===== config.mk =====
export PLATFORM = ihp-sg13g2
export DESIGN_NAME = jpeg_stream_sequencer
export DESIGN_NICKNAME = d
export VERILOG_FILES = /design/src/rtl/jpeg_stream_sequencer.sv
export SDC_FILE = /design/constraint.sdc
export NUM_CORES = 1
export LEC_CHECK = 0
export ABC_CLOCK_PERIOD_IN_PS = 1650
export BUFFER_PORTS_ARGS = -buffer_cell sg13g2_buf_2
export CAP_MARGIN = 20
export CORE_ASPECT_RATIO = 1.2
export CORE_MARGIN = 20
export CORE_UTILIZATION = 50
export CTS_CLUSTER_SIZE = 6
export DETAILED_ROUTE_END_ITERATION = 12
export PLACE_DENSITY = 0.82
export SYNTH_ARGS = -nofsm -noshare
export SYNTH_HDL_FRONTEND = slang
export SYNTH_SLANG_ARGS = --single-unit

===== constraint.sdc =====
create_clock -name clk -period 1.65 [get_ports clk]
set_input_delay 0.33 -clock clk [delete_from_list [all_inputs] [get_ports clk]]
set_output_delay 0.33 -clock clk [all_outputs]
set_load 0.01 [all_outputs]

===== src/rtl/jpeg_stream_sequencer.sv =====
// jpeg_stream_sequencer
// Frame sequencer for one JPEG output frame: SOI marker, fixed header from an
// external header memory, entropy-coded data passed through an external byte
// stuffer, stuffer flush, then the EOI marker. All words leave on a single
// 16-bit downstream stream with a byte mask and a zero-latency handshake.
//
// Ports
//   clk, rst              clock, synchronous active-high reset
//   start                 begin a frame (sampled only while idle)
//   busy, frame_done      status; frame_done pulses on the EOI transfer
//   byte_count            valid bytes sent downstream in the current frame
//   hdr_addr, hdr_data    header memory address / combinational read data
//   enc_in/valid/last/rdy encoder word stream
//   stuf_*                byte stuffer control, data and status pins
//   out, out_valid        downstream word and byte mask (11 both, 10 upper)
//   ena_out, rdy_in       downstream transfer strobe and ready
module jpeg_stream_sequencer #(
    parameter int unsigned HDR_WORDS = 8,
    parameter int unsigned HDR_AW    = 8
) (
    input  logic              clk,
    input  logic              rst,
    input  logic              start,
    output logic              busy,
    output logic              frame_done,
    output logic [31:0]       byte_count,
    output logic [HDR_AW-1:0] hdr_addr,
    input  logic [15:0]       hdr_data,
    input  logic [15:0]       enc_in,
    input  logic              enc_valid,
    input  logic              enc_last,
    output logic              enc_rdy,
    output logic              stuf_rst,
    output logic [15:0]       stuf_in,
    output logic              stuf_ena_in,
    output logic              stuf_rdy_in,
    output logic              stuf_flush,
    input  logic              stuf_rdy_out,
    input  logic              stuf_ena_out,
    input  logic              stuf_done,
    input  logic [15:0]       stuf_out,
    input  logic [1:0]        stuf_out_valid,
    output logic [15:0]       out,
    output logic [1:0]        out_valid,
    output logic              ena_out,
    input  logic              rdy_in
);

    localparam logic [15:0]       SOI_MARKER = 16'hFFD8;
    localparam logic [15:0]       EOI_MARKER = 16'hFFD9;
    localparam logic [HDR_AW-1:0] HDR_LAST   = HDR_AW'(HDR_WORDS - 1);

    typedef enum logic [2:0] {
        S_IDLE,
        S_CLEAR,
        S_SOI,
        S_HDR,
        S_DATA,
        S_FLUSH,
        S_EOI
    } state_t;

    state_t      state;
    state_t      next_state;
    logic        hdr_adv;
    logic        hdr_wrap;
    logic [31:0] byte_inc;
    logic        frame_start;

    // Encoder data goes straight to the stuffer; ena_in qualifies it.
    assign stuf_in     = enc_in;
    assign frame_start = (state == S_IDLE) && start;

    // Bytes carried by the word currently on the downstream bus.
    always_comb begin
        byte_inc = 32'd0;
        if (out_valid == 2'b11) begin
            byte_inc = 32'd2;
        end else if (out_valid == 2'b10) begin
            byte_inc = 32'd1;
        end
    end

    // State, header address and byte counter registers.
    always_ff @(posedge clk) begin
        if (rst) begin
            state      <= S_IDLE;
            byte_count <= 32'd0;
            hdr_addr   <= '0;
        end else begin
            state <= next_state;
            if (frame_start) begin
                byte_count <= 32'd0;
            end else if (ena_out) begin
                byte_count <= byte_count + byte_inc;
            end
            if (frame_start) begin
                hdr_addr <= '0;
            end else if (hdr_adv) begin
                hdr_addr <= hdr_wrap ? '0 : hdr_addr + HDR_AW'(1);
            end
        end
    end

    // Next-state and output decode.
    always_comb begin
        next_state  = state;
        busy        = (state != S_IDLE);
        frame_done  = 1'b0;
        enc_rdy     = 1'b0;
        ena_out     = 1'b0;
        stuf_ena_in = 1'b0;
        stuf_rdy_in = 1'b0;
        stuf_flush  = 1'b0;
        stuf_rst    = (state == S_CLEAR);
        out         = 16'h0000;
        out_valid   = 2'b00;
        hdr_adv     = 1'b0;
        hdr_wrap    = 1'b0;

        case (state)
            S_IDLE: begin
                if (start) begin
                    next_state = S_CLEAR;
                end
            end
            S_CLEAR: begin
                next_state = S_SOI;
            end
            S_SOI: begin
                out       = SOI_MARKER;
                out_valid = 2'b11;
                ena_out   = rdy_in;
                if (rdy_in) begin
                    next_state = S_HDR;
                end
            end
            S_HDR: begin
                out       = hdr_data;
                out_valid = 2'b11;
                ena_out   = rdy_in;
                hdr_adv   = rdy_in;
                if (rdy_in && (hdr_addr == HDR_LAST)) begin
                    hdr_wrap   = 1'b1;
                    next_state = S_DATA;
                end
            end
            S_DATA: begin
                stuf_rdy_in = rdy_in;
                stuf_ena_in = enc_valid;
                enc_rdy     = stuf_rdy_out;
                out         = stuf_out;
                out_valid   = stuf_out_valid;
                // Gate with rdy_in so a stalled downstream never sees a strobe.
                ena_out     = stuf_ena_out & rdy_in;
                if (enc_valid && stuf_rdy_out && enc_last) begin
                    next_state = S_FLUSH;
                end
            end
            S_FLUSH: begin
                stuf_flush  = 1'b1;
                stuf_rdy_in = rdy_in;
                if (stuf_done) begin
                    next_state = S_EOI;
                end else begin
                    out       = stuf_out;
                    out_valid = stuf_out_valid;
                    ena_out   = stuf_ena_out & rdy_in;
                end
            end
            S_EOI: begin
                out       = EOI_MARKER;
                out_valid = 2'b11;
                ena_out   = rdy_in;
                if (rdy_in) begin
                    frame_done = 1'b1;
                    next_state = S_IDLE;
                end
            end
            default: begin
                next_state = S_IDLE;
            end
        endcase

        // Reset forces idle-state outputs immediately and holds the stuffer in reset.
        if (rst) begin
            busy        = 1'b0;
            frame_done  = 1'b0;
            enc_rdy     = 1'b0;
            ena_out     = 1'b0;
            stuf_ena_in = 1'b0;
            stuf_rdy_in = 1'b0;
            stuf_flush  = 1'b0;
            stuf_rst    = 1'b1;
            out_valid   = 2'b00;
            hdr_adv     = 1'b0;
        end
    end

endmodule

==> impl_metrics.csv, run 1 <==
group,metric,value,unit
status,outcome,"finished clean",
critical_path,startpoint_type,"flip-flop",
layout,final_nets,578,
timing,fin_crit,1.53,ns
critical_path,worstPathArrival,1.20,ns
clocking,cts_setup_buffers,0,
critical_path,crit_chain,"buf_1, nand2b_1, a21oi_2, a22oi_1, inv_1, buf_2",
detailed_routing,postRouteAntennaNets,0,
die,tapCellCount,0,
critical_path,required,1.32,ns
placed_design,gp_congestion,0.624,
layout,nFillCells,525,
layout,multi_input_area,2590,µm²
layout,n_antenna_cell,0,
power_and_ir_drop,pwr-share-clk,20.4,%
timing,layout_worst_path_cycle_share,92.7,%
worst_hold_path,worstHoldStart,"rst",
detailed_routing,drtIter0Drc,152,
power_and_ir_drop,vdd_ir_drop_max,2.67,mV
placed_design,place_hpwl,9830,µm
layout,layout-drive-gt1-share,25.3,%
timing,tightest_slew,0.311,ns
power_and_ir_drop,p_int,1.74,mW
synthesis,ys.warnings.count,1,
global_routing,grt_use_total,7.95,%
synthesis,synthesis.area,5200,µm²
critical_path,cpLargestDelayFamily,"compound AO/OA/AOI/OAI gates",
critical_path,cp_max_fo,8,
layout,regArea,2110,µm²
synthesis,avgSynthCellArea,14.3,µm²
clocking,cts_made_buffers,9,
clocking,cts_resized,0,
synthesis,ys_types,36,
layout,fin_area,6560,µm²
timing,hold_viol_final,0,
clocking,clock_latency,0.22,ns
timing,slew_headroom,87.6,%
flow_run,max_cap_viol_count,0,
clocking,cts.sinks,43,
timing,rsz0062_at_grt,"no",
critical_path,critical_path_class,"reg -> out",
timing,final_max_slew_viol_count,0,
power_and_ir_drop,p_comb_share,12.7,%
global_routing,grt_overflow_total,0,
global_routing,antenna_found_initial,0,
synthesis,synth-seq-cells,43,
timing,final-setup-viol-count,0,
synthesis,yosys.area.top_type,"dfrbpq_1",
timing,finClkSkew,0.00873,ns
global_routing,grt_pass1_vias,2840,
synthesis,synth_top_area_share,40.5,%
detailed_routing,via_per_inst,5.58,
synthesis,yosys-top-cells-area,"dfrbpq_1 41%, a21oi_1 5.6%, o21ai_1 4.7%",
critical_path,timing.rr.start,"byte_count[3]",
global_routing,grt_pass1_wl,18200,µm
die,start_util,53.0,%
placed_design,placed_area,6380,µm²
critical_path,crit_buf_inv,3,
critical_path,cp-startpoint,"state[1]",
detailed_routing,drtPass1Iterations,4,
clocking,cts_hold_buffers,0,
synthesis,synth-seq-area-share,40.5,%
die,die_y,152,µm
power_and_ir_drop,power_density,325,nW/µm²
layout,syn_to_final_growth,26.2,%
detailed_routing,drc,0,
die,core,9810,µm²
global_routing,grt_max_degree,9,
detailed_routing,vias,2914,
detailed_routing,wl_per_cell,22.5,µm
placed_design,port_buffers,108,
critical_path,slowest_stage,"dfrbpq_1",
clocking,root_buffer,"buf_4",
timing,max_freq,0.654,GHz
detailed_routing,wirelength,11700,µm
die,dieWidth,133,µm
power_and_ir_drop,switchingPower,0.392,mW
clocking,clkSlewWorstSetupHoldPaths,0.05,ns
power_and_ir_drop,leakagePower,230,nW
clocking,cts_tree,"done",
power_and_ir_drop,p_total,2.13,mW
layout,stdcell_count,522,
power_and_ir_drop,p_seq_share,66.9,%
die,pin_count,141,
critical_path,cp_slowest_stage_delay,0.23,ns
synthesis,synth_cells,363,
die,dieArea,20200,µm²
clocking,htree_levels,3,
timing,setup_tns,0,ns
worst_hold_path,hp-class,"in -> reg",
die,rows,28,
critical_path,crit_path_end_kind,"output pin",
power_and_ir_drop,switching_share,18.4,%
timing,drv_fanout,0,
placed_design,place_inst,508,
clocking,clock_path_buffers,2,
[stage by stage]
step                util (%)  setup WS (ns)  hold slack (ns)
floorplan                  -          0.373            0.316
global placement        65.1          0.154            0.318
detailed placement      65.1          0.109            0.325
CTS                     66.7         0.0147            0.255
global route            66.9        0.00230            0.255
finish                  66.9          0.121            0.271
[area by class of cell]
class                   instances  share of cell area [%]
repair buffers                138                    18.4
flip-flops and latches         43                    32.2
inverters                      33                    2.77
multi-input cells             251                    39.5
clock inverters                 5                   0.415
tie cells                      43                    4.76
clock buffers                   9                    1.99
[power groups by stage]
stage | registers (mW) | logic, mW | clock network [mW]
after floorplan | 1.44 | 0.172 | 0
after global placement | 1.44 | 0.257 | 0
after detailed placement | 1.44 | 0.264 | 0
after CTS | 1.42 | 0.265 | 0.455
after global routing | 1.42 | 0.299 | 0.492
final | 1.42 | 0.271 | 0.435
[registers in the layout, summed over array words and instances, names as in the netlist]
signal	cells
byte_count	32
hdr_addr	8
state	3
[routing by layer]
metal / global-route usage [%] / up-vias / wire [µm]
Metal1: - / 1563 / -
Metal2: 20.3 / 1261 / 6200
Metal3: 12.1 / 90 / 5030
Metal4: 0.410 / 0 / 499
Metal5: 0 / - / 0
[path summary, 6_finish.rpt]
check	end	slack (ns)	cells past startpoint
worst min register to register	byte_count[11]	0.33	2
worst max-delay path	out[5]	0.12	6
worst min-delay path	state[2]	0.27	2
worst max register to register	byte_count[30]	0.20	5
[cell families (layout without fill, tap and decap cells)]
group / count (synthesis) / in the layout / synth area share, %
buf+inv: 68 / 185 / 9.67
other cells: 1 / 43 / 0.140
xor+xnor: 14 / 14 / 3.91
mux: 3 / 3 / 1.05
simple gates: 142 / 142 / 26.8
compound gates: 92 / 92 / 17.9
flops: 43 / 43 / 40.5
[placed cells by master, fill, tap and decap left out, types with 10 or more instances in the layout]
cell type | netlist | routed
a21o_1 | 15 | 15
o21ai_1 | 27 | 27
tiehi | 1 | 43
nand2_1 | 15 | 15
buf_2 | 3 | 110
nand3_1 | 15 | 15
buf_4 | 2 | 10
a22oi_1 | 16 | 16
buf_1 | 27 | 27
inv_1 | 33 | 37
a21oi_1 | 32 | 31
nor2_1 | 27 | 26
dfrbpq_1 | 43 | 42
nand4_1 | 17 | 17
or3_1 | 12 | 12
[cells in the mapped netlist, drive strengths merged]
cell type	number
a21o	15
a21oi	33
a221oi	1
a22oi	16
and2	6
and3	4
and4	2
buf	35
dfrbpq	43
inv	33
mux2	3
nand2	15
nand2b	5
nand3	15
nand3b	7
nand4	17
nor2	28
nor2b	3
nor3	10
nor4	6
o21ai	27
or2	8
or3	14
or4	2
tiehi	1
xnor2	8
xor2	6
Power figures use the tool's default switching activity.
==> inputs of run 2 (changes only) <==
--- a/config.mk
+++ b/config.mk
@@ -13,7 +13,10 @@
 export CORE_UTILIZATION = 50
 export CTS_CLUSTER_SIZE = 6
 export DETAILED_ROUTE_END_ITERATION = 12
+export MAX_ROUTING_LAYER = Metal4
 export PLACE_DENSITY = 0.82
+export SETUP_SLACK_MARGIN = 0.4
+export SKIP_CTS_REPAIR_TIMING = 1
 export SYNTH_ARGS = -nofsm -noshare
 export SYNTH_HDL_FRONTEND = slang
 export SYNTH_SLANG_ARGS = --single-unit
==> impl_metrics.csv, run 2 (synthesis results as in run 1) <==
group,metric,value,unit
detailed_routing,vias,3015,
critical_path,cp-startpoint,"state[2]",
status,outcome,"finished clean",
timing,tightest_slew,0.222,ns
layout,reg_top3,"byte_count x32, hdr_addr x8, state x3",
detailed_routing,drtIter0Drc,198,
worst_hold_path,hp-class,"in -> reg",
critical_path,crit_end,"stuf_rst",
placed_design,place_hpwl,9620,µm
detailed_routing,route.metal4.wl,545,µm
die,dieArea,20200,µm²
timing,rsz0062_at_grt,"yes",
detailed_routing,drc,0,
layout,largest_reg_flops,32,
power_and_ir_drop,leakagePower,212,nW
timing,layout_worst_path_cycle_share,83.6,%
placed_design,port_buffers,108,
timing,setup_tns,0,ns
placed_design,gp_congestion,0.777,
power_and_ir_drop,power_density,308,nW/µm²
detailed_routing,via_per_inst,5.49,
detailed_routing,wl_per_cell,22.8,µm
layout,n_antenna_cell,0,
layout,final_nets,605,
timing,final_max_slew_viol_count,0,
die,rows,28,
timing,fin_crit,1.38,ns
power_and_ir_drop,p_total,2.18,mW
global_routing,antenna_found_initial,0,
critical_path,crit_path_end_kind,"output pin",
layout,mostFrequentLayoutCell,"buf_2",
critical_path,required,1.32,ns
clocking,clkSlewWorstSetupHoldPaths,0.05,ns
critical_path,critical_path_class,"reg -> out",
critical_path,timing.rr.start,"state[1]",
detailed_routing,wl_metal3,5020,µm
power_and_ir_drop,vdd_ir_drop_max,3.57,mV
global_routing,grt_overflow_total,0,
global_routing,grt_pass1_wl,18000,µm
die,start_util,53.0,%
detailed_routing,wl_metal2,6940,µm
die,die_y,152,µm
die,tapCellCount,0,
clocking,cts.sinks,43,
clocking,cts_tree,"done",
timing,slew_headroom,91.2,%
global_routing,grt_max_degree,9,
detailed_routing,wirelength,12500,µm
timing,hold_viol_final,0,
critical_path,rr_worst_depth,8,
detailed_routing,drtPass1Iterations,4,
clocking,cts_made_buffers,9,
clocking,clock_latency,0.23,ns
critical_path,r2r_slack,0.36,ns
critical_path,cp_max_fo,7,
layout,layout_common_cells,"122 x buf_2, 43 x tiehi, 35 x inv_1",
detailed_routing,postRouteAntennaNets,0,
global_routing,grt_use_total,10.8,%
layout,layout-drive-gt1-share,34.1,%
timing,drv_fanout,0,
clocking,clock_path_buffers,2,
layout,syn_to_final_growth,36.3,%
critical_path,rr_endpoint,"byte_count[27]",
timing,max_freq,0.725,GHz
clocking,root_buffer,"buf_4",
layout,largest_register,"byte_count",
timing,finClkSkew,0.00679,ns
global_routing,grt_pass1_vias,2737,
critical_path,startpoint_type,"flip-flop",
timing,whs,0.269,ns
die,core,9810,µm²
flow_run,max_cap_viol_count,0,
die,dieWidth,133,µm
worst_hold_path,min_delay_path_depth,2,
critical_path,worstPathArrival,1.05,ns
die,pin_count,141,
clocking,htree_levels,3,
timing,final-setup-viol-count,0,
run 2: cell count changes in the layout (fill, tap and decap cells not counted), moves of 3 or more:
cell / previous run / this run
nor3_1: 9 / 6
buf_2: 110 / 122
buf_4: 10 / 14
a21oi_2: 2 / 10
nor4_2: 1 / 4
dfrbpq_2: 1 / 9
a21oi_1: 31 / 23
dfrbpq_1: 42 / 34
nor4_1: 5 / 2
nor3_2: 1 / 4
buf_8: 0 / 9
run 2: worst min-delay path by stage:
| stage | start | endpoint | slack (ns) |
|---|---|---|---|
| after global routing | rst | state[2] | 0.26 |
| final | rst | state[2] | 0.27 |
| after floorplan | byte_count[31] | byte_count[31] | 0.32 |
| after CTS | rst | state[1] | 0.25 |
| after global placement | byte_count[30] | byte_count[30] | 0.31 |
| after detailed placement | byte_count[30] | byte_count[30] | 0.32 |
run 2: area by class of cell:
class                           instances  area, µm²
Tie cell                               43        312
Fill cell                             468       2720
Clock buffer                            9        131
Multi-Input combinational cell        251       2710
Sequential cell                        43       2120
Timing Repair Buffer                  165       1600
Inverter                               33        185
Clock inverter                          5       27.2
run 2: worst max-delay path, cell delays in order (launching register included):
cell and delay, ns:
dfrbpq_2 0.22, buf_4 0.10, nand2b_2 0.12, buf_1 0.14
o21ai_1 0.11, buf_2 0.11
run 2: layer usage:
metal	up-vias	share of wire [%]	global-route usage (%)
Metal5	-	0	-
Metal4	0	4.4	0.0911
Metal3	84	40	11.0
Metal2	1319	56	21.3
Metal1	1612	-	-
run 2: per-stage QoR:
stage / util (%) / setup WS (ns) / std cells / instance area [µm²]
floorplan: - / 0.387 / 405 / 5500
global placement: 65.2 / 0.145 / 508 / 6400
detailed placement: 65.2 / 0.0865 / 508 / 6400
CTS: 66.8 / 0.00834 / 522 / 6550
global route: 72.3 / 0.216 / 549 / 7090
finish: 72.3 / 0.271 / 549 / 7090
run 2: report_power, final:
group | switching [mW] | internal (mW) | total [mW]
Combinational | 0.175 | 0.133 | 0.308
Sequential | 0.00659 | 1.42 | 1.42
Clock | 0.239 | 0.210 | 0.449
Total | 0.421 | 1.76 | 2.18
==> inputs of run 3 (changes only) <==
--- a/config.mk
+++ b/config.mk
@@ -5,16 +5,16 @@
 export SDC_FILE = /design/constraint.sdc
 export NUM_CORES = 1
 export LEC_CHECK = 0
-export ABC_CLOCK_PERIOD_IN_PS = 1650
+export ABC_CLOCK_PERIOD_IN_PS = 1200
 export BUFFER_PORTS_ARGS = -buffer_cell sg13g2_buf_2
 export CAP_MARGIN = 20
 export CORE_ASPECT_RATIO = 1.2
 export CORE_MARGIN = 20
-export CORE_UTILIZATION = 50
+export CORE_UTILIZATION = 45
 export CTS_CLUSTER_SIZE = 6
 export DETAILED_ROUTE_END_ITERATION = 12
 export MAX_ROUTING_LAYER = Metal4
-export PLACE_DENSITY = 0.82
+export PLACE_DENSITY = 0.77
 export SETUP_SLACK_MARGIN = 0.4
 export SKIP_CTS_REPAIR_TIMING = 1
 export SYNTH_ARGS = -nofsm -noshare
==> constraint.sdc (replaced) <==
create_clock -name clk -period 1.2 [get_ports clk]
set_input_delay 0.24 -clock clk [delete_from_list [all_inputs] [get_ports clk]]
set_output_delay 0.24 -clock clk [all_outputs]
set_load 0.01 [all_outputs]
==> impl_metrics.csv, run 3 (synthesis results as in run 1) <==
group,metric,value,unit
timing,drv_fanout,0,
die,dieArea,21800,µm²
clocking,root_buffer,"buf_4",
global_routing,grt_use_total,11.5,%
placed_design,place_hpwl,10800,µm
flow_run,max_cap_viol_count,0,
critical_path,cp_max_fo,7,
layout,syn_to_final_growth,66.0,%
critical_path,startpoint_type,"flip-flop",
timing,fin_crit,1.31,ns
critical_path,r2r_slack,-0.06,ns
die,die_y,158,µm
status,violations,"negative setup slack",
timing,final-setup-viol-count,34,
power_and_ir_drop,leakagePower,245,nW
placed_design,place_inst,562,
timing,setup_ws,-0.111,ns
die,start_util,46.8,%
timing,layout_worst_path_cycle_share,109,%
timing,max_freq,0.763,GHz
timing,hold_viol_final,0,
global_routing,antenna_found_initial,0,
detailed_routing,drtPass1Iterations,4,
timing,final_max_slew_viol_count,0,
timing,rsz0062_at_grt,"yes",
critical_path,required,0.96,ns
status,outcome,"finished, violations left",
clocking,htree_levels,3,
power_and_ir_drop,vdd_ir_drop_max,3.37,mV
die,dieWidth,138,µm
clocking,cts_tree,"done",
placed_design,port_buffers,108,
detailed_routing,drtIter0Drc,147,
layout,layout_common_cells,"105 x buf_2, 76 x buf_1, 57 x buf_8",
clocking,cts_made_buffers,9,
die,pin_count,141,
detailed_routing,postRouteAntennaNets,0,
detailed_routing,wl_per_cell,23.3,µm
die,tapCellCount,0,
detailed_routing,drc,0,
critical_path,crit_path_end_kind,"output pin",
detailed_routing,wirelength,14800,µm
layout,layout-drive-gt1-share,42.1,%
critical_path,worstPathArrival,1.07,ns
layout,n_antenna_cell,0,
critical_path,critical_path_class,"reg -> out",
power_and_ir_drop,power_density,361,nW/µm²
clocking,clock_path_buffers,2,
layout,final_nets,686,
die,rows,30,
clocking,cts.sinks,43,
timing,finClkSkew,0.00964,ns
layout,reg_top3,"byte_count x32, hdr_addr x8, state x3",
global_routing,grt_overflow_total,0,
detailed_routing,via_per_inst,5.46,
die,core,11100,µm²
timing,setup_tns,-1.88,ns
clocking,clkSlewWorstSetupHoldPaths,0.05,ns
global_routing,grt_pass1_wl,20000,µm
worst_hold_path,hp-class,"in -> reg",
layout,largest_reg_flops,32,
layout,stdcell_count,632,
placed_design,gp_congestion,0.817,
global_routing,grt_pass1_vias,3114,
detailed_routing,vias,3452,
timing,tightest_slew,0.189,ns
layout,mostFrequentLayoutCell,"buf_2",
clocking,clock_latency,0.23,ns
timing,slew_headroom,92.4,%
layout,largest_register,"byte_count",
global_routing,grt_max_degree,9,
## run 3: where the power goes
part	internal (mW)	switching (mW)
Sequential	1.95	0.0118
Clock	0.307	0.336
Combinational	0.236	0.270
## run 3: worst paths after layout
kind | startpoint | end | depth (start not counted)
worst max register to register | byte_count[17] | byte_count[20] | 6
worst max-delay path | state[2] | out[2] | 7
worst min-delay path | stuf_ena_out | byte_count[0] | 4
worst min register to register | byte_count[31] | byte_count[31] | 2
## run 3: critical path: stages, from the launching register on
cell and delay [ns]:
dfrbpq_2 0.23, buf_2 0.10, nand2b_1 0.09, a21oi_2 0.12, buf_8 0.10, a22oi_1 0.07, inv_1 0.04, buf_2 0.09
## run 3: layout make-up
type,count,area [µm²]
Clock inverter,5,27.2
Timing Repair Buffer,246,2980
Sequential cell,43,2170
Multi-Input combinational cell,251,2800
Fill cell,432,2480
Inverter,33,183
Tie cell,43,312
Clock buffer,11,145
## run 3: metrics by stage
| step | power [mW] | hold slack, ns | area [µm²] | util, % | setup slack (ns) |
|---|---|---|---|---|---|
| finish | 3.12 | 0.295 | 8620 | 77.7 | -0.111 |
| CTS | 3.06 | 0.271 | 7180 | 64.7 | -0.219 |
| global placement | 2.40 | 0.300 | 7010 | 63.1 | -0.0381 |
| floorplan | 2.25 | 0.305 | 5680 | - | 0.00628 |
| detailed placement | 2.42 | 0.311 | 7010 | 63.1 | -0.0676 |
| global route | 3.23 | 0.271 | 8620 | 77.7 | -0.209 |
## run 3: layer usage
layer | global-route usage (%) | vias up | wire, µm | share of wire (%)
Metal5 | - | - | 0 | 0
Metal1 | - | 1782 | - | -
Metal4 | 0.0221 | 0 | 727 | 4.9
Metal2 | 21.2 | 1540 | 7780 | 53
Metal3 | 12.7 | 130 | 6250 | 42
